## src/rtl/core_pkg.sv

```systemverilog
// core_pkg: shared types and constants for the multi-cycle core control path.
//   state_e    : sequencer FSM states
//   op_class_e : coarse instruction class derived from the 6-bit opcode
//   OP_*       : legal opcode encodings
//   PC_SEL_*   : PC mux select codes driven to the datapath
//   FAULT_*    : fault_code values
//   classify_op: opcode -> op_class_e (CLS_ILLEGAL for anything not listed)
package core_pkg;

   typedef enum logic [2:0] {
      ST_IDLE,
      ST_FETCH,
      ST_DECODE,
      ST_EXEC,
      ST_MEM,
      ST_WB,
      ST_FAULT
   } state_e;

   typedef enum logic [2:0] {
      CLS_ILLEGAL,
      CLS_ALU,
      CLS_LOAD,
      CLS_STORE,
      CLS_BRANCH,
      CLS_JUMP,
      CLS_JAL
   } op_class_e;

   localparam logic [5:0] OP_RTYPE = 6'h00;
   localparam logic [5:0] OP_J     = 6'h02;
   localparam logic [5:0] OP_JAL   = 6'h03;
   localparam logic [5:0] OP_BEQ   = 6'h04;
   localparam logic [5:0] OP_BNE   = 6'h05;
   localparam logic [5:0] OP_ADDI  = 6'h08;
   localparam logic [5:0] OP_ADDIU = 6'h09;
   localparam logic [5:0] OP_SLTI  = 6'h0A;
   localparam logic [5:0] OP_ANDI  = 6'h0C;
   localparam logic [5:0] OP_ORI   = 6'h0D;
   localparam logic [5:0] OP_LUI   = 6'h0F;
   localparam logic [5:0] OP_LW    = 6'h23;
   localparam logic [5:0] OP_SW    = 6'h2B;

   localparam logic [1:0] PC_SEL_INC = 2'd0;
   localparam logic [1:0] PC_SEL_BR  = 2'd1;
   localparam logic [1:0] PC_SEL_JMP = 2'd2;

   localparam logic [1:0] FAULT_NONE    = 2'd0;
   localparam logic [1:0] FAULT_ILLEGAL = 2'd1;
   localparam logic [1:0] FAULT_IMEM_TO = 2'd2;
   localparam logic [1:0] FAULT_DMEM_TO = 2'd3;

   function automatic op_class_e classify_op(input logic [5:0] op);
      op_class_e cls;
      case (op)
         OP_RTYPE, OP_ADDI, OP_ADDIU, OP_SLTI,
         OP_ANDI, OP_ORI, OP_LUI:          cls = CLS_ALU;
         OP_LW:                            cls = CLS_LOAD;
         OP_SW:                            cls = CLS_STORE;
         OP_BEQ, OP_BNE:                   cls = CLS_BRANCH;
         OP_J:                             cls = CLS_JUMP;
         OP_JAL:                           cls = CLS_JAL;
         default:                          cls = CLS_ILLEGAL;
      endcase
      return cls;
   endfunction

endpackage

```

## src/rtl/multicycle_sequencer_wait_timer.sv

```systemverilog
// wait_timer: memory-handshake wait counter shared by FETCH and MEM.
//   clk, rstn  : clock, asynchronous active-low reset
//   clr_i      : restart the count at 0 (entry to a waiting state)
//   cnt_en_i   : a request cycle passed without ack
//   timeout_o  : this cycle is the LIMIT-th consecutive cycle without ack
// LIMIT = 0 disables the timeout entirely.
module wait_timer #(
   parameter int unsigned LIMIT = 64
) (
   input  logic clk,
   input  logic rstn,
   input  logic clr_i,
   input  logic cnt_en_i,
   output logic timeout_o
);

   localparam int unsigned TW = (LIMIT > 1) ? $clog2(LIMIT) : 1;
   localparam logic [TW-1:0] LAST = (LIMIT == 0) ? '0 : TW'(LIMIT - 1);
   localparam logic ENABLED = (LIMIT != 0);

   logic [TW-1:0] cnt_q, cnt_d;

   always_comb begin
      cnt_d = cnt_q;
      if (clr_i) begin
         cnt_d = '0;
      end else if (ENABLED && cnt_en_i && (cnt_q != LAST)) begin
         cnt_d = cnt_q + TW'(1);
      end
   end

   always_ff @(posedge clk or negedge rstn) begin
      if (!rstn) cnt_q <= '0;
      else       cnt_q <= cnt_d;
   end

   // cnt_q counts previous ack-less cycles, so reaching LAST with no ack
   // now means LIMIT request cycles have elapsed. An ack masks cnt_en_i,
   // which makes an ack on the limit cycle win.
   assign timeout_o = ENABLED && cnt_en_i && (cnt_q == LAST);

endmodule

```

## src/rtl/multicycle_sequencer.sv

```systemverilog
// multicycle_sequencer: multi-cycle control FSM for the core datapath.
//   clk, rstn          : clock, asynchronous active-low reset
//   run                : keep executing (sampled in IDLE and at retire)
//   opecode            : opcode of the latched instruction (read in DECODE)
//   branch_taken       : ALU compare result, used in EXEC
//   imem_req/imem_ack  : instruction fetch handshake
//   dmem_req/dmem_we/dmem_ack : data access handshake (we=1 store)
//   ir_we, pc_we, pc_sel, lr_we, rf_we, mem_to_reg : datapath controls
//   busy, retire, instret : status, retire pulse, retired count
//   fault, fault_code  : sticky fault flag and cause
module multicycle_sequencer
   import core_pkg::*;
#(
   parameter int unsigned MEM_TIMEOUT = 64,
   parameter int unsigned CNT_W       = 32
) (
   input  logic             clk,
   input  logic             rstn,
   input  logic             run,
   input  logic [5:0]       opecode,
   input  logic             branch_taken,
   output logic             imem_req,
   input  logic             imem_ack,
   output logic             dmem_req,
   output logic             dmem_we,
   input  logic             dmem_ack,
   output logic             ir_we,
   output logic             pc_we,
   output logic [1:0]       pc_sel,
   output logic             lr_we,
   output logic             rf_we,
   output logic             mem_to_reg,
   output logic             busy,
   output logic             retire,
   output logic [CNT_W-1:0] instret,
   output logic             fault,
   output logic [1:0]       fault_code
);

   state_e     state_q, state_d;
   op_class_e  cls_q, cls_d;
   logic [1:0] fault_code_q, fault_code_d;
   logic [CNT_W-1:0] instret_q;

   logic tmr_clr, tmr_en, tmr_timeout;
   state_e next_instr;

   wait_timer #(.LIMIT(MEM_TIMEOUT)) u_wait_timer (
      .clk       (clk),
      .rstn      (rstn),
      .clr_i     (tmr_clr),
      .cnt_en_i  (tmr_en),
      .timeout_o (tmr_timeout)
   );

   assign next_instr = run ? ST_FETCH : ST_IDLE;

   // The timer restarts on every transition into a waiting state and only
   // advances while the active request is still unacknowledged.
   assign tmr_clr = ((state_d == ST_FETCH) && (state_q != ST_FETCH)) ||
                    ((state_d == ST_MEM)   && (state_q != ST_MEM));
   assign tmr_en  = ((state_q == ST_FETCH) && !imem_ack) ||
                    ((state_q == ST_MEM)   && !dmem_ack);

   always_comb begin
      state_d      = state_q;
      cls_d        = cls_q;
      fault_code_d = fault_code_q;
      imem_req     = 1'b0;
      dmem_req     = 1'b0;
      dmem_we      = 1'b0;
      ir_we        = 1'b0;
      pc_we        = 1'b0;
      pc_sel       = PC_SEL_INC;
      lr_we        = 1'b0;
      rf_we        = 1'b0;
      mem_to_reg   = 1'b0;
      busy         = 1'b0;
      retire       = 1'b0;

      case (state_q)
         ST_IDLE: begin
            if (run) state_d = ST_FETCH;
         end
         ST_FETCH: begin
            busy     = 1'b1;
            imem_req = 1'b1;
            if (imem_ack) begin
               ir_we   = 1'b1;
               state_d = ST_DECODE;
            end else if (tmr_timeout) begin
               state_d      = ST_FAULT;
               fault_code_d = FAULT_IMEM_TO;
            end
         end
         ST_DECODE: begin
            busy = 1'b1;
            // Class is captured here so later states do not depend on
            // opecode staying stable for the rest of the instruction.
            cls_d = classify_op(opecode);
            if (cls_d == CLS_ILLEGAL) begin
               state_d      = ST_FAULT;
               fault_code_d = FAULT_ILLEGAL;
            end else begin
               state_d = ST_EXEC;
            end
         end
         ST_EXEC: begin
            busy = 1'b1;
            case (cls_q)
               CLS_ALU:              state_d = ST_WB;
               CLS_LOAD, CLS_STORE:  state_d = ST_MEM;
               CLS_BRANCH: begin
                  pc_we   = 1'b1;
                  pc_sel  = branch_taken ? PC_SEL_BR : PC_SEL_INC;
                  retire  = 1'b1;
                  state_d = next_instr;
               end
               CLS_JUMP, CLS_JAL: begin
                  pc_we   = 1'b1;
                  pc_sel  = PC_SEL_JMP;
                  lr_we   = (cls_q == CLS_JAL);
                  retire  = 1'b1;
                  state_d = next_instr;
               end
               default: begin
                  state_d      = ST_FAULT;
                  fault_code_d = FAULT_ILLEGAL;
               end
            endcase
         end
         ST_MEM: begin
            busy     = 1'b1;
            dmem_req = 1'b1;
            dmem_we  = (cls_q == CLS_STORE);
            if (dmem_ack) begin
               if (cls_q == CLS_STORE) begin
                  pc_we   = 1'b1;
                  retire  = 1'b1;
                  state_d = next_instr;
               end else begin
                  state_d = ST_WB;
               end
            end else if (tmr_timeout) begin
               state_d      = ST_FAULT;
               fault_code_d = FAULT_DMEM_TO;
            end
         end
         ST_WB: begin
            busy       = 1'b1;
            rf_we      = 1'b1;
            mem_to_reg = (cls_q == CLS_LOAD);
            pc_we      = 1'b1;
            retire     = 1'b1;
            state_d    = next_instr;
         end
         ST_FAULT: begin
            state_d = ST_FAULT;
         end
         default: begin
            state_d = ST_IDLE;
         end
      endcase
   end

   always_ff @(posedge clk or negedge rstn) begin
      if (!rstn) begin
         state_q      <= ST_IDLE;
         cls_q        <= CLS_ILLEGAL;
         fault_code_q <= FAULT_NONE;
         instret_q    <= '0;
      end else begin
         state_q      <= state_d;
         cls_q        <= cls_d;
         fault_code_q <= fault_code_d;
         if (retire) instret_q <= instret_q + CNT_W'(1);
      end
   end

   assign instret    = instret_q;
   assign fault      = (state_q == ST_FAULT);
   assign fault_code = fault_code_q;

endmodule

```

## config.mk

```make
export PLATFORM = asap7
export DESIGN_NAME = multicycle_sequencer
export DESIGN_NICKNAME = d
export VERILOG_FILES = /design/src/rtl/core_pkg.sv /design/src/rtl/multicycle_sequencer_wait_timer.sv /design/src/rtl/multicycle_sequencer.sv
export SDC_FILE = /design/constraint.sdc
export NUM_CORES = 1
export LEC_CHECK = 0
export ABC_AREA = 1
export CORE_MARGIN = 1
export CORE_UTILIZATION = 40
export CORNER = TC
export DETAILED_ROUTE_END_ITERATION = 8
export DONT_BUFFER_PORTS = 1
export GPL_TIMING_DRIVEN = 0
export PLACE_DENSITY = 0.54
export SYNTH_ARGS = -nofsm -noshare
export SYNTH_HDL_FRONTEND = slang
export SYNTH_SLANG_ARGS = --single-unit
export TNS_END_PERCENT = 10
```

## constraint.sdc

```tcl
# times in ps, capacitances in fF
create_clock -name clk -period 450 [get_ports clk]
set_input_delay 112.5 -clock clk [delete_from_list [all_inputs] [get_ports clk]]
set_output_delay 112.5 -clock clk [all_outputs]
set_load 1 [all_outputs]
```

## Word level (Yosys, flattened, before mapping)

Memory sizes are Yosys's and may differ from the RTL's.
Cells that the tools add are included.

- ROM bits: 192
- Memories: 1
- Word-level logic and storage cells: 88
- Flip-flop bits (word level): 46
- Input port bits: 12

- Reductions and logical operators: 20
- Muxes and demuxes: 36
- Add/sub/neg operators: 2
- Equal/unequal tests: 24

Memory list:

| memory | words | width | read ports | clocked after Yosys merged registers in | write ports | line | text |
|---|---|---|---|---|---|---|---|
| (name not given) | 64 | 3 | 1 | 0 | 0 | core_pkg.sv:55 | `case (op)` |

Operators by type and width:

| operator | count |
|---|---|
| $add A32 B1 Y32 const B | 1 |
| $eq A3 B3 Y1 const B | 7 |
| $mux W3 | 7 |
| $pmux W3 S7 | 1 |
| $mux W1 | 15 |
| $mux W2 | 7 |
| $eq A3 B2 Y1 const B | 4 |
| $mux W6 | 2 |
| $ne A2 B2 Y1 const B | 6 |
| $eq A3 B1 Y1 const B | 3 |
| $pmux W3 S3 | 1 |
| $pmux W2 S4 | 1 |
| $reduce_and A7 Y1 | 1 |
| $add A6 B1 Y6 const B | 1 |
| $eq A6 B6 Y1 const B | 1 |
| $logic_and A1 B1 Y1 | 6 |
| $logic_not A3 Y1 | 2 |
| $ne A6 B6 Y1 const B | 1 |
| $reduce_or A6 Y1 | 1 |
| $reduce_or A5 Y1 | 1 |
| $pmux W2 S2 | 1 |
| $reduce_bool A4 Y1 | 1 |
| $reduce_or A2 Y1 | 2 |
| $ne A3 B1 Y1 const B | 1 |
| other kinds (6) | 8 |

## Longest topological paths before layout

Gate-level depths: netlist (run 1).

- Word-level depth: 11
- Gate-level depth with buffers: 11
- Gate-level depth less buffers: 11

## By module

Synthesis (run 1) repeated with hierarchy kept, for this count alone.

- Cell total of the unflattened synthesis: 356
- Area, all modules: 47.589 µm²

By module, submodules not included:

| module | area an instance (µm²) | cells an instance | sequential area each (µm²) | instances |
|---|---|---|---|---|
| multicycle_sequencer | 41.568 | 310 | 15.163 | 1 |
| wait_timer | 6.022 | 46 | 2.274 | 1 |

## Worst setup path after synthesis (run 1)

OpenSTA, ideal clock, no wires.

- Path type: register to output
- From: register state_q[0]
- To: output port retire
- Buffers on the path: 1
- Cell stages (with the launch flop): 7
- Arrival time: 227.7 ps
- Slack: 109.8 ps
- Path through: DFFASRHQNx1 -> AND2x4 -> NAND2x2 -> NOR2x1 -> NOR2x2 -> INVx3 -> BUFx2

- Longest elaborated chain between the ends: 2
- Elaborated cells on any way between the ends: 4
- Those cells by class: eq/ne: 3; mux: 1

RTL lines:

| element | line | text |
|---|---|---|
| start, declared | multicycle_sequencer.sv:40 | `state_e state_q, state_d;` |
| start signal, assigned | multicycle_sequencer.sv:173 | `state_q <= state_d;` |
| $eq A3 B3 Y1 or $eq A3 B2 Y1 (tied branches) | n/a |  |
| $pmux W1 S3 * | n/a |  |
| end, declared | multicycle_sequencer.sv:34 | `output logic retire,` |

Every way passes the cells marked *; elsewhere a longest branch is shown, timed or not.

## Final worst setup path (run 1)

Ends and elaborated chain as after synthesis.

==> impl_results.md, run 1 <==
- Status: completed
- I/O pin total: a little under 60
- Logic pwr share: 0.509
- I/O Buffers: 0
- Largest family of logic cells by synthesized area: simple AND/OR/NAND/NOR gates
- Peak VDD IR: around 0.0024 V
- FF-to-FF setup slack: ~120 ps
- Seq pwr share: 0.336
- Final min period: between 400 and 500 ps
- # hold bufs at CTS: 0
- Critical path class: reg2out
- Bufs and invs on worst path: 2
- Leak Pwr: between 30 and 40 nW
- Setup Fix Bufs, Post-CTS: 0
- Pre-antenna DRT Iters: 4
- Cell Area, Synth: approximately 47 um2
- Xor and xnor area share after synthesis: 0.0795
- Max Slew Vio Count: 0
- Starting DRT DRC Count: 61
- Fin nets: just over 400
- Diode count: 0
- Hold slack: roughly 26 ps
- Total of max-cap violations: 0
- Die Y-Extent: about 13 um
- Setup TNS Final: 0 ps
- Critical-path top delay cell: DFFASRHQNx1
- Clock transition at path regs: around 26 ps
- Post-synth top area share: 0.374
- FF/Latch Area: approximately 17 um2
- Clock Sink Count: 46
- Maximum clock rate: roughly 2400 MHz
- Via Count: between 2000 and 3000
- H-tree depth: 2
- Skew final: roughly 3.3 ps
- Worst skew pair latency: roughly 58 ps
- YS warnings: 1
- Register area share after synthesis: 0.374
- R2r startpoint: state_q[1]$_DFF_PN0_
- Crit path DAT: about 310 ps
- Worst min path class: in2async
- All-layer global routing usage: 0.0639
- Die area: 164 um2
- CTS tree: built
- Rel. slew slack: 0.748
- Crit path cell chain: AND2x4, NAND2x2, NOR2x1, NOR2x2, INVx3, BUFx2
- Post-synthesis instance total: between 300 and 400
- Post-synthesis compound-gate area fraction: 0.136
- Setup violators final: 0
- CP Capture Type: output port
- Post-route ant nets: 0
- Count of final hold-check violations: 0
- Area contributors post-synth: DFFASRHQNx1 37%, NOR2x1 7.9%, XOR2x2 6.9%, NAND2x1 6.4%, AOI21x1 6.3%
- WP data required: ~340 ps
- Worst Path Max Fanout: 6
- DR DRC count: 0
- Initial Utilization: 0.412
- Average cell area after synthesis: ~0.13 um2
- Largest net degree at the start of global routing: between 40 and 50
- DIE WIDTH: approximately 13 um
- Gr ovfl total: 0
- CTS Root Cell: BUFx4
- Std-Cell Rows: 39
- Yosys cell types: 32
- Post-CTS Resized: 0
- RSZ-0062 raised after global routing: no
- WL/cell: roughly 1.7 um
- First-pass GRT wire length: around 1300 um
- Flop and latch count out of synthesis: 46
- Core Footprint: ~110 um2
- Cell taking the most area after synthesis: DFFASRHQNx1
- FF-to-FF End: instret[24]$_DFFE_PN0P_
- CP Launch Type: flip-flop
- Simple-Gate Fraction of Synth Area: 0.330
- Worst Tran Pin Value: a little over 80 ps
- Reg2Reg Depth: 8
- Multi-input gate area: around 25 um2
- DP Wirelength: between 600 and 700 um
- Ratio of cells with drive above 1 in the final layout: 0.178
- Psw: a little under 0.2 mW
- Area Growth Syn to Fin: 10.7%
- Top Family by Delay on Critical Path: simple AND/OR/NAND/NOR gates
- Clock power frac: 0.155
- Switch share: 0.472
- Routability Congestion: between 0.5 and 0.6
- Utilization after layout: 0.456
- Max Buffers Root-to-Sink: 2
- Via/cell ratio: approximately 6
- Routed WL: about 810 um
- Adder-Cell Fraction of Synth Area: 0
- Fin crit share: 0.938
- Cts bufs inserted: 5
- Vias in the first global route: roughly 2800
- Fillers: 607
- P_int: 0.221 mW
- CP max stage delay: a little over 90 ps
- Power density over the cells: about 8000 nW/um2
-- worst max path at each step --
stage	end	depth (start not counted)	start	slack, ps
final	retire	6	state_q[0]$_DFF_PN0_	28
after global routing	retire	7	state_q[1]$_DFF_PN0_	14
after CTS	retire	6	state_q[0]$_DFF_PN0_	25
after detailed placement	retire	6	state_q[0]$_DFF_PN0_	93
after global placement	retire	6	state_q[0]$_DFF_PN0_	93
after floorplan	retire	6	state_q[0]$_DFF_PN0_	110
-- cell type report --
cell class                      instances  share of cell area
Inverter                               68              0.0614
Clock buffer                            7              0.0127
Clock inverter                          1             0.00141
Tie cell                               46              0.0390
Buffer                                  5              0.0102
Multi-Input combinational cell        226               0.493
Sequential cell                        46               0.338
Tap cell                               78              0.0441
-- layer usage --
layer	vias up	global-route usage	wire (um)
M7	-	0	0
M6	0	0	0
M5	0	0.0186	30
M4	36	0.0299	73
M3	105	0.129	400
M2	1577	0.137	308
M1	1133	-	-
-- cells by family (layout without fill, tap and decap cells) --
group | count (synthesis) | after routing
AOI/OAI and AO/OA | 57 | 57
xor gates and xnor gates | 23 | 23
buffers and inverters | 73 | 81
DFF | 46 | 46
other | 1 | 46
and+or+nand+nor | 146 | 146
-- cell usage in the layout, fill, tap and decap left out, drive strengths merged, types with 11 or more instances in the layout --
master / Yosys / final
TIEHI: 1 / 46
OAI21: 18 / 18
BUF: 5 / 12
NAND3: 12 / 12
DFFASRHQN: 46 / 46
AND3: 13 / 13
NAND2: 37 / 37
NOR2: 45 / 45
AND2: 11 / 11
NOR3: 13 / 13
XOR2: 21 / 21
INV: 68 / 69
AOI21: 25 / 25
-- per-stage QoR --
step	worst slack (ps)	power [mW]	instances	instance area, um2
4_1_cts	24.7	0.423	477	51.6
6_report	27.9	0.418	477	51.6
2_1_floorplan	110	0.337	391	48.6
5_1_grt	14.0	0.438	477	51.6
3_5_place_dp	92.6	0.358	469	50.8
3_3_place_gp	92.8	0.358	469	50.8
-- cells in the mapped netlist --
| cell | number |
|---|---|
| INVx1 | 59 |
| DFFASRHQNx1 | 46 |
| NOR2x1 | 42 |
| NAND2x1 | 34 |
| AOI21x1 | 25 |
| XOR2x2 | 20 |
| OAI21x1 | 18 |
| AND3x1 | 13 |
| NAND3x1 | 12 |
| NOR3x1 | 11 |
| AND2x2 | 10 |
| AO21x1 | 9 |
| OR3x1 | 6 |
| INVx2 | 5 |
| INVx3 | 4 |
| OA21x2 | 4 |
| NAND2x2 | 3 |
| NOR2x2 | 3 |
| OR2x2 | 3 |
| AND4x1 | 2 |
| BUFx2 | 2 |
| BUFx6f | 2 |
| NOR3x2 | 2 |
| OR4x1 | 2 |
| XNOR2x2 | 2 |
| AND2x4 | 1 |
| AND5x1 | 1 |
| BUFx3 | 1 |
| OA211x2 | 1 |
| OR5x1 | 1 |
| TIEHIx1 | 1 |
| XOR2x1 | 1 |
-- sequential cells by signal (all words and copies together) (netlist names) --
register	count
instret	32
state_q	3
fault_code	2
cls_q	3
u_wait_timer.cnt_q	6
-- power groups by stage --
stage / registers, mW / logic (mW) / clock network [mW]
2_1_floorplan: 0.141 / 0.196 / 0
3_3_place_gp: 0.143 / 0.214 / 0
3_5_place_dp: 0.144 / 0.215 / 0
4_1_cts: 0.141 / 0.215 / 0.0666
5_1_grt: 0.142 / 0.226 / 0.0704
6_report: 0.141 / 0.213 / 0.0648
(Power assumes the default switching activity.)
==> inputs of run 2 (changes only) <==
--- a/config.mk
+++ b/config.mk
@@ -7,12 +7,12 @@
 export LEC_CHECK = 0
 export ABC_AREA = 1
 export CORE_MARGIN = 1
-export CORE_UTILIZATION = 40
+export CORE_UTILIZATION = 68
 export CORNER = TC
 export DETAILED_ROUTE_END_ITERATION = 8
 export DONT_BUFFER_PORTS = 1
 export GPL_TIMING_DRIVEN = 0
-export PLACE_DENSITY = 0.54
+export PLACE_DENSITY = 0.84
 export SYNTH_ARGS = -nofsm -noshare
 export SYNTH_HDL_FRONTEND = slang
 export SYNTH_SLANG_ARGS = --single-unit
==> impl_results.md, run 2 (same netlist as run 1, synthesis figures left out) <==
- I/O pin total: 59 (unchanged)
- H-tree depth: 2 (unchanged)
- Overall power: 0.411 mW (was 0.418 mW)
- Setup violators final: 0 (unchanged)
- Starting DRT DRC Count: 59 (was 61)
- Pre-antenna DRT Iters: 2 (was 4)
- Ratio of cells with drive above 1 in the final layout: 0.178 (unchanged)
- CP Capture Type: output port (unchanged)
- Pre-CTS WS: 93.2 ps (was 92.6 ps)
- Initial Utilization: 0.701 (was 0.412)
- Largest net degree at the start of global routing: 47 (unchanged)
- P_int: 0.211 mW (was 0.221 mW)
- Logic pwr share: 0.523 (was 0.509)
- Final std cells w/o fill: 459 (was 477)
- Max Slew Vio Count: 0 (unchanged)
- Setup Fix Bufs, Post-CTS: 0 (unchanged)
- DP Wirelength: 619 um (was 656 um)
- Total of max-cap violations: 0 (unchanged)
- Routed WL: 748 um (was 813 um)
- DR DRC count: 0 (unchanged)
- WP data required: 338 ps (about the same)
- Area Growth Syn to Fin: 9.26% (was 10.7%)
- Crit path DAT: 314 ps (was 310 ps)
- Peak VDD IR: 0.00240 V (about the same)
- Max FFs per register: 32 (unchanged)
- Vias in the first global route: 2771 (was 2772)
- Setup TNS Final: 0 ps (unchanged)
- Final min period: 426 ps (was 422 ps)
- Skew final: 6.18 ps (was 3.26 ps)
- Count of final hold-check violations: 0 (unchanged)
- Fillers: 351 (was 607)
- # hold bufs at CTS: 0 (unchanged)
- Utilization after layout: 0.766 (was 0.456)
- Status: completed (unchanged)
- All-layer global routing usage: 0.0886 (was 0.0639)
- CP Launch Type: flip-flop (unchanged)
- Gr ovfl total: 0 (unchanged)
- Clock Sink Count: 46 (unchanged)
- Fin nets: 410 (unchanged)
- R2r startpoint: state_q[0]$_DFF_PN0_ (was state_q[1]$_DFF_PN0_)
- Diode count: 0 (unchanged)
- Worst Tran Pin Value: 79.8 ps (was 80.6 ps)
- Most frequent cells in the layout: 59 x INVx1, 46 x DFFASRHQNx1, 46 x TIEHIx1, 42 x NOR2x1, 34 x NAND2x1 (unchanged)
- Die area: 106 um2 (was 164 um2)
- Clock transition at path regs: 42 ps (was 26 ps)
- I/O Buffers: 0 (unchanged)
- Worst min path class: in2async (unchanged)
- Post-CTS Resized: 0 (unchanged)
- RSZ-0062 raised after global routing: no (unchanged)
- Post-route ant nets: 0 (unchanged)
- Cts bufs inserted: 5 (unchanged)
- Final worst slack: 23.8 ps (was 27.9 ps)
- WL/cell: 1.63 um (was 1.70 um)
- CTS tree: built (unchanged)
- Placed cell count: 451 (was 469)
- CTS Root Cell: BUFx2 (was BUFx4)
- Switch share: 0.488 (was 0.472)
- Power density over the cells: 8070 nW/um2 (was 8110 nW/um2)
- Maximum clock rate: 2350 MHz (was 2370 MHz)
- First-pass GRT wire length: 1250 um (was 1340 um)
- Via/cell ratio: 6.36 (was 5.98)
- Routability Congestion: 0.534 (was 0.518)
- Rel. slew slack: 0.751 (was 0.748)
- Core Footprint: 66.5 um2 (was 113 um2)
- Reg2Reg Depth: 7 (was 8)
- Std-Cell Rows: 30 (was 39)
- Commonest non-fill, non-tap cell in the layout: INVx1 (unchanged)
- Final Cell Area: 50.9 um2 (was 51.6 um2)
- Clock power frac: 0.136 (was 0.155)
- Psw: 0.200 mW (was 0.197 mW)
- Via Count: 2921 (was 2851)
- Die Y-Extent: 10.3 um (was 12.8 um)
- Leak Pwr: 34.5 nW (was 34.7 nW)
- Placed cell area: 50.3 um2 (was 50.8 um2)
- FF-to-FF setup slack: 115 ps (was 116 ps)
- Worst Path Max Fanout: 5 (was 6)
- Max Buffers Root-to-Sink: 2 (unchanged)
- DIE WIDTH: 10.3 um (was 12.8 um)
- Worst skew pair latency: 58 ps (about the same)
- FF-to-FF End: instret[24]$_DFFE_PN0P_ (unchanged)
- Seq pwr share: 0.341 (was 0.336)
- Fin crit share: 0.947 (was 0.938)
- Critical path class: reg2out (unchanged)
- Hold slack: 23.5 ps (was 26.2 ps)
==> run 2: cell types whose count changed in the layout (fill, tap and decap cells not counted) <==
| cell | delta |
|---|---|
| BUFx2 | +4 |
| INVx4 | +1 |
| BUFx4 | -5 |
==> run 2: worst max-delay path, cell delays in order (launching register included) <==
cell and delay, ps:
DFFASRHQNx1 89, INVx3 23, NOR2x2 18, NAND2x1 27, OAI21x1 26, NOR2x2 27
INVx3 20, BUFx2 24
==> run 2: per-layer routing <==
| metal | wire length, um | GRT usage |
|---|---|---|
| M2 | 255 | 0.195 |
| M3 | 364 | 0.178 |
| M4 | 101 | 0.0408 |
| M5 | 26 | 0.0206 |
| M6 | 0 | 0 |
| M7 | 0 | 0 |
==> run 2: how the worst max path moves through the flow <==
| stage | startpoint | endpoint | slack (ps) | cells past startpoint |
|---|---|---|---|---|
| final | state_q[1]$_DFF_PN0_ | retire | 24 | 7 |
| after global routing | state_q[1]$_DFF_PN0_ | retire | 12 | 7 |
| after CTS | state_q[1]$_DFF_PN0_ | retire | 23 | 7 |
| after detailed placement | state_q[0]$_DFF_PN0_ | retire | 93 | 6 |
| after global placement | state_q[0]$_DFF_PN0_ | retire | 93 | 6 |
| after floorplan | state_q[0]$_DFF_PN0_ | retire | 110 | 6 |
==> run 2: area by class of cell <==
type / count / area, um2 / share of cell area
multi-input combinational: 226 / 25.4 / 0.499
sequential: 46 / 17.4 / 0.343
inverter: 68 / 3.16 / 0.0622
tie: 46 / 2.01 / 0.0395
tap: 60 / 1.75 / 0.0344
buffer: 5 / 0.525 / 0.0103
clock buffer: 6 / 0.437 / 0.00859
clock inverter: 2 / 0.160 / 0.00315
==> run 2: power groups by stage <==
stage | Clock (mW) | Combinational, mW | Sequential, mW
after CTS | 0.0562 | 0.215 | 0.140
after floorplan | 0 | 0.196 | 0.141
after detailed placement | 0 | 0.215 | 0.144
after global placement | 0 | 0.212 | 0.143
after global routing | 0.0589 | 0.225 | 0.142
final | 0.0557 | 0.215 | 0.140
==> inputs of run 3 (changes only) <==
--- a/config.mk
+++ b/config.mk
@@ -7,12 +7,13 @@
 export LEC_CHECK = 0
 export ABC_AREA = 1
 export CORE_MARGIN = 1
-export CORE_UTILIZATION = 68
+export CORE_UTILIZATION = 57
 export CORNER = TC
+export CTS_CLUSTER_DIAMETER = 8
 export DETAILED_ROUTE_END_ITERATION = 8
 export DONT_BUFFER_PORTS = 1
 export GPL_TIMING_DRIVEN = 0
-export PLACE_DENSITY = 0.84
+export PLACE_DENSITY = 0.82
 export SYNTH_ARGS = -nofsm -noshare
 export SYNTH_HDL_FRONTEND = slang
 export SYNTH_SLANG_ARGS = --single-unit
==> constraint.sdc (replaced) <==
# times in ps, capacitances in fF
create_clock -name clk -period 365 [get_ports clk]
set_input_delay 91.25 -clock clk [delete_from_list [all_inputs] [get_ports clk]]
set_output_delay 91.25 -clock clk [all_outputs]
set_load 1 [all_outputs]
==> impl_results.md, run 3 (same netlist as run 1, synthesis figures left out) <==
- Status: complete, but fails checks (was completed)
- Failing checks: setup timing
- Die Y-Extent: 11.0 um (was 10.3 um)
- DIE WIDTH: 11.0 um (was 10.3 um)
- Bufs and invs on worst path: 2 (was 3)
- WP data required: 274 ps (was 338 ps)
- Final worst slack: -1.68 ps (was 23.8 ps)
- Critical path class: reg2out (unchanged)
- M3 Wirelength: 413 um (was 364 um)
- Overall power: 0.559 mW (was 0.411 mW)
- Count of final hold-check violations: 0 (unchanged)
- Peak VDD IR: 0.00296 V (was 0.00240 V)
- Top Family by Delay on Critical Path: simple AND/OR/NAND/NOR gates (was flip-flops)
- Pre-CTS WS: 25.7 ps (was 93.2 ps)
- Crit path from: state_q[1]$_DFF_PN0_ (unchanged)
- Leak Pwr: 37.5 nW (was 34.5 nW)
- All-layer global routing usage: 0.0802 (was 0.0886)
- Cts bufs inserted: 5 (unchanged)
- Die area: 122 um2 (was 106 um2)
- Power density over the cells: 10500 nW/um2 (was 8070 nW/um2)
- Fin crit share: 1.00
- Maximum clock rate: between 2000 and 3000 MHz
- First-pass GRT wire length: 1300 um (was 1250 um)
- Max Slew Vio Count: 0 (unchanged)
- CTS Root Cell: BUFx2 (unchanged)
- Clock Sink Count: 46 (unchanged)
- Worst skew pair latency: 56 ps (was 58 ps)
- Hold slack: 6.01 ps (was 23.5 ps)
- Worst min path class: in2async (unchanged)
- I/O pin total: 59 (unchanged)
- Placed cell count: 457 (was 451)
- Via Count: 3038 (was 2921)
- Max FFs per register: 32 (unchanged)
- Setup TNS Final: -1.68 ps (was 0 ps)
- Final Cell Area: 53.1 um2 (was 50.9 um2)
- Critical-path top delay cell: DFFASRHQNx1 (unchanged)
- Post-route ant nets: 0 (unchanged)
- CP Capture Type: output port (unchanged)
- CTS tree: built (unchanged)
- Crit path cell chain: AND2x4, NAND2x2, NOR2x2, NOR2x2, INVx3, BUFx6f (was INVx3, NOR2x2, NAND2x1, OAI21x1, NOR2x2, INVx3, BUFx2)
- Routability Congestion: 0.558 (was 0.534)
- Crit path DAT: 275 ps (was 314 ps)
- Via/cell ratio: 6.29 (was 6.36)
- Skew final: 6.50 ps (was 6.18 ps)
- Starting DRT DRC Count: 50 (was 59)
- Std-Cell Rows: 33 (was 30)
- Area Growth Syn to Fin: 13.9% (was 9.26%)
- H-tree depth: 2 (unchanged)
- Most frequent cells in the layout: 59 x INVx1, 46 x DFFASRHQNx1, 46 x TIEHIx1, 41 x NOR2x1, 33 x NAND2x1 (was 59 x INVx1, 46 x DFFASRHQNx1, 46 x TIEHIx1, 42 x NOR2x1, 34 x NAND2x1)
- Clock transition at path regs: 41 ps (was 42 ps)
- DP Wirelength: 616 um (was 619 um)
- R2r startpoint: state_q[1]$_DFF_PN0_ (was state_q[0]$_DFF_PN0_)
- Final min period: 367 ps
- Max Buffers Root-to-Sink: 2 (unchanged)
- Utilization after layout: 0.664 (was 0.766)
- CP max stage delay: 88 ps (was 89 ps)
- Vias in the first global route: 2885 (was 2771)
- DRT M2 WL: 273 um (was 255 um)
- Top Metal Used: M5 (unchanged)
- Routed WL: 811 um (was 748 um)
- Largest net degree at the start of global routing: 47 (unchanged)
- Core Footprint: 79.9 um2 (was 66.5 um2)
- Gr ovfl total: 0 (unchanged)
- I/O Buffers: 0 (unchanged)
- Ratio of cells with drive above 1 in the final layout: 0.218 (was 0.178)
- Setup violators final: 1 (was 0)
- DR DRC count: 0 (unchanged)
- Commonest non-fill, non-tap cell in the layout: INVx1 (unchanged)
- Worst path most repeated cell: NOR2x2
- RSZ-0062 raised after global routing: yes (was no)
- Worst Path Max Fanout: 6 (was 5)
- Placed cell area: 50.5 um2 (was 50.3 um2)
- CP Launch Type: flip-flop (unchanged)
- M4 routed WL: 97 um (was 101 um)
- Rel. slew slack: 0.666 (was 0.751)
- Fin nets: 428 (was 410)
- Final std cells w/o fill: 483 (was 459)
- WL/cell: 1.68 um (was 1.63 um)
- Initial Utilization: 0.583 (was 0.701)
- Worst Tran Pin Value: 107 ps (was 79.8 ps)
- Diode count: 0 (unchanged)
- Total of max-cap violations: 0 (unchanged)
- Pre-antenna DRT Iters: 3 (was 2)
run 3: cell types whose count changed in the layout (fill, tap and decap cells not counted), sizes merged:
cell | before | now
INV | 70 | 68
BUF | 11 | 31
run 3: worst register-to-register path: stages (launching register included):
cell	delay (ps)
DFFASRHQNx1	88
INVx3	23
NAND3x1	21
OAI21x1	28
NOR2x2	22
BUFx3	21
BUFx3	22
BUFx6f	26
OR4x1	40
XOR2x2	36
run 3: path summary, 6_finish.rpt:
kind | end | slack, ps | cells past startpoint
worst max register to register | instret[7]$_DFFE_PN0P_ | 20 | 9
worst min-delay path | cls_q[1]$_DFFE_PN0P_ | 6 | 0
min in group clk | state_q[0]$_DFF_PN0_ | 56 | 4
worst min register to register | instret[18]$_DFFE_PN0P_ | 58 | 1
worst max-delay path | retire | -2 | 6
max in group asynchronous | instret[13]$_DFFE_PN0P_ | 292 | 1
run 3: layout make-up:
cell class | instances | area, um2
Fill cell | 421 | 26.8
Multi-Input combinational cell | 226 | 25.5
Sequential cell | 46 | 17.4
Inverter | 68 | 3.16
Tie cell | 46 | 2.01
Tap cell | 66 | 1.92
Timing Repair Buffer | 18 | 1.57
Clock buffer | 8 | 0.816
Buffer | 5 | 0.598
run 3: timing repair:
action	CTS	global route
hold endpoints to repair	0	24
pin swaps	3	3
gates resized for setup	3	1
hold buffers	0	4
endpoints found under the setup margin	5	4
setup buffers	6	8
run 3: power breakdown:
part	leakage [nW]	switching, mW	internal, mW
sequential	7.57	0.0234	0.143
clock	0.955	0.0472	0.0373
combinational	29.0	0.182	0.126
total	37.5	0.253	0.306
run 3: routing by layer:
layer  vias to the layer above  GRT usage
M7                           -          0
M6                           0          0
M5                           0     0.0215
M4                          34     0.0332
M3                         161      0.172
M2                        1673      0.164
M1                        1170          -
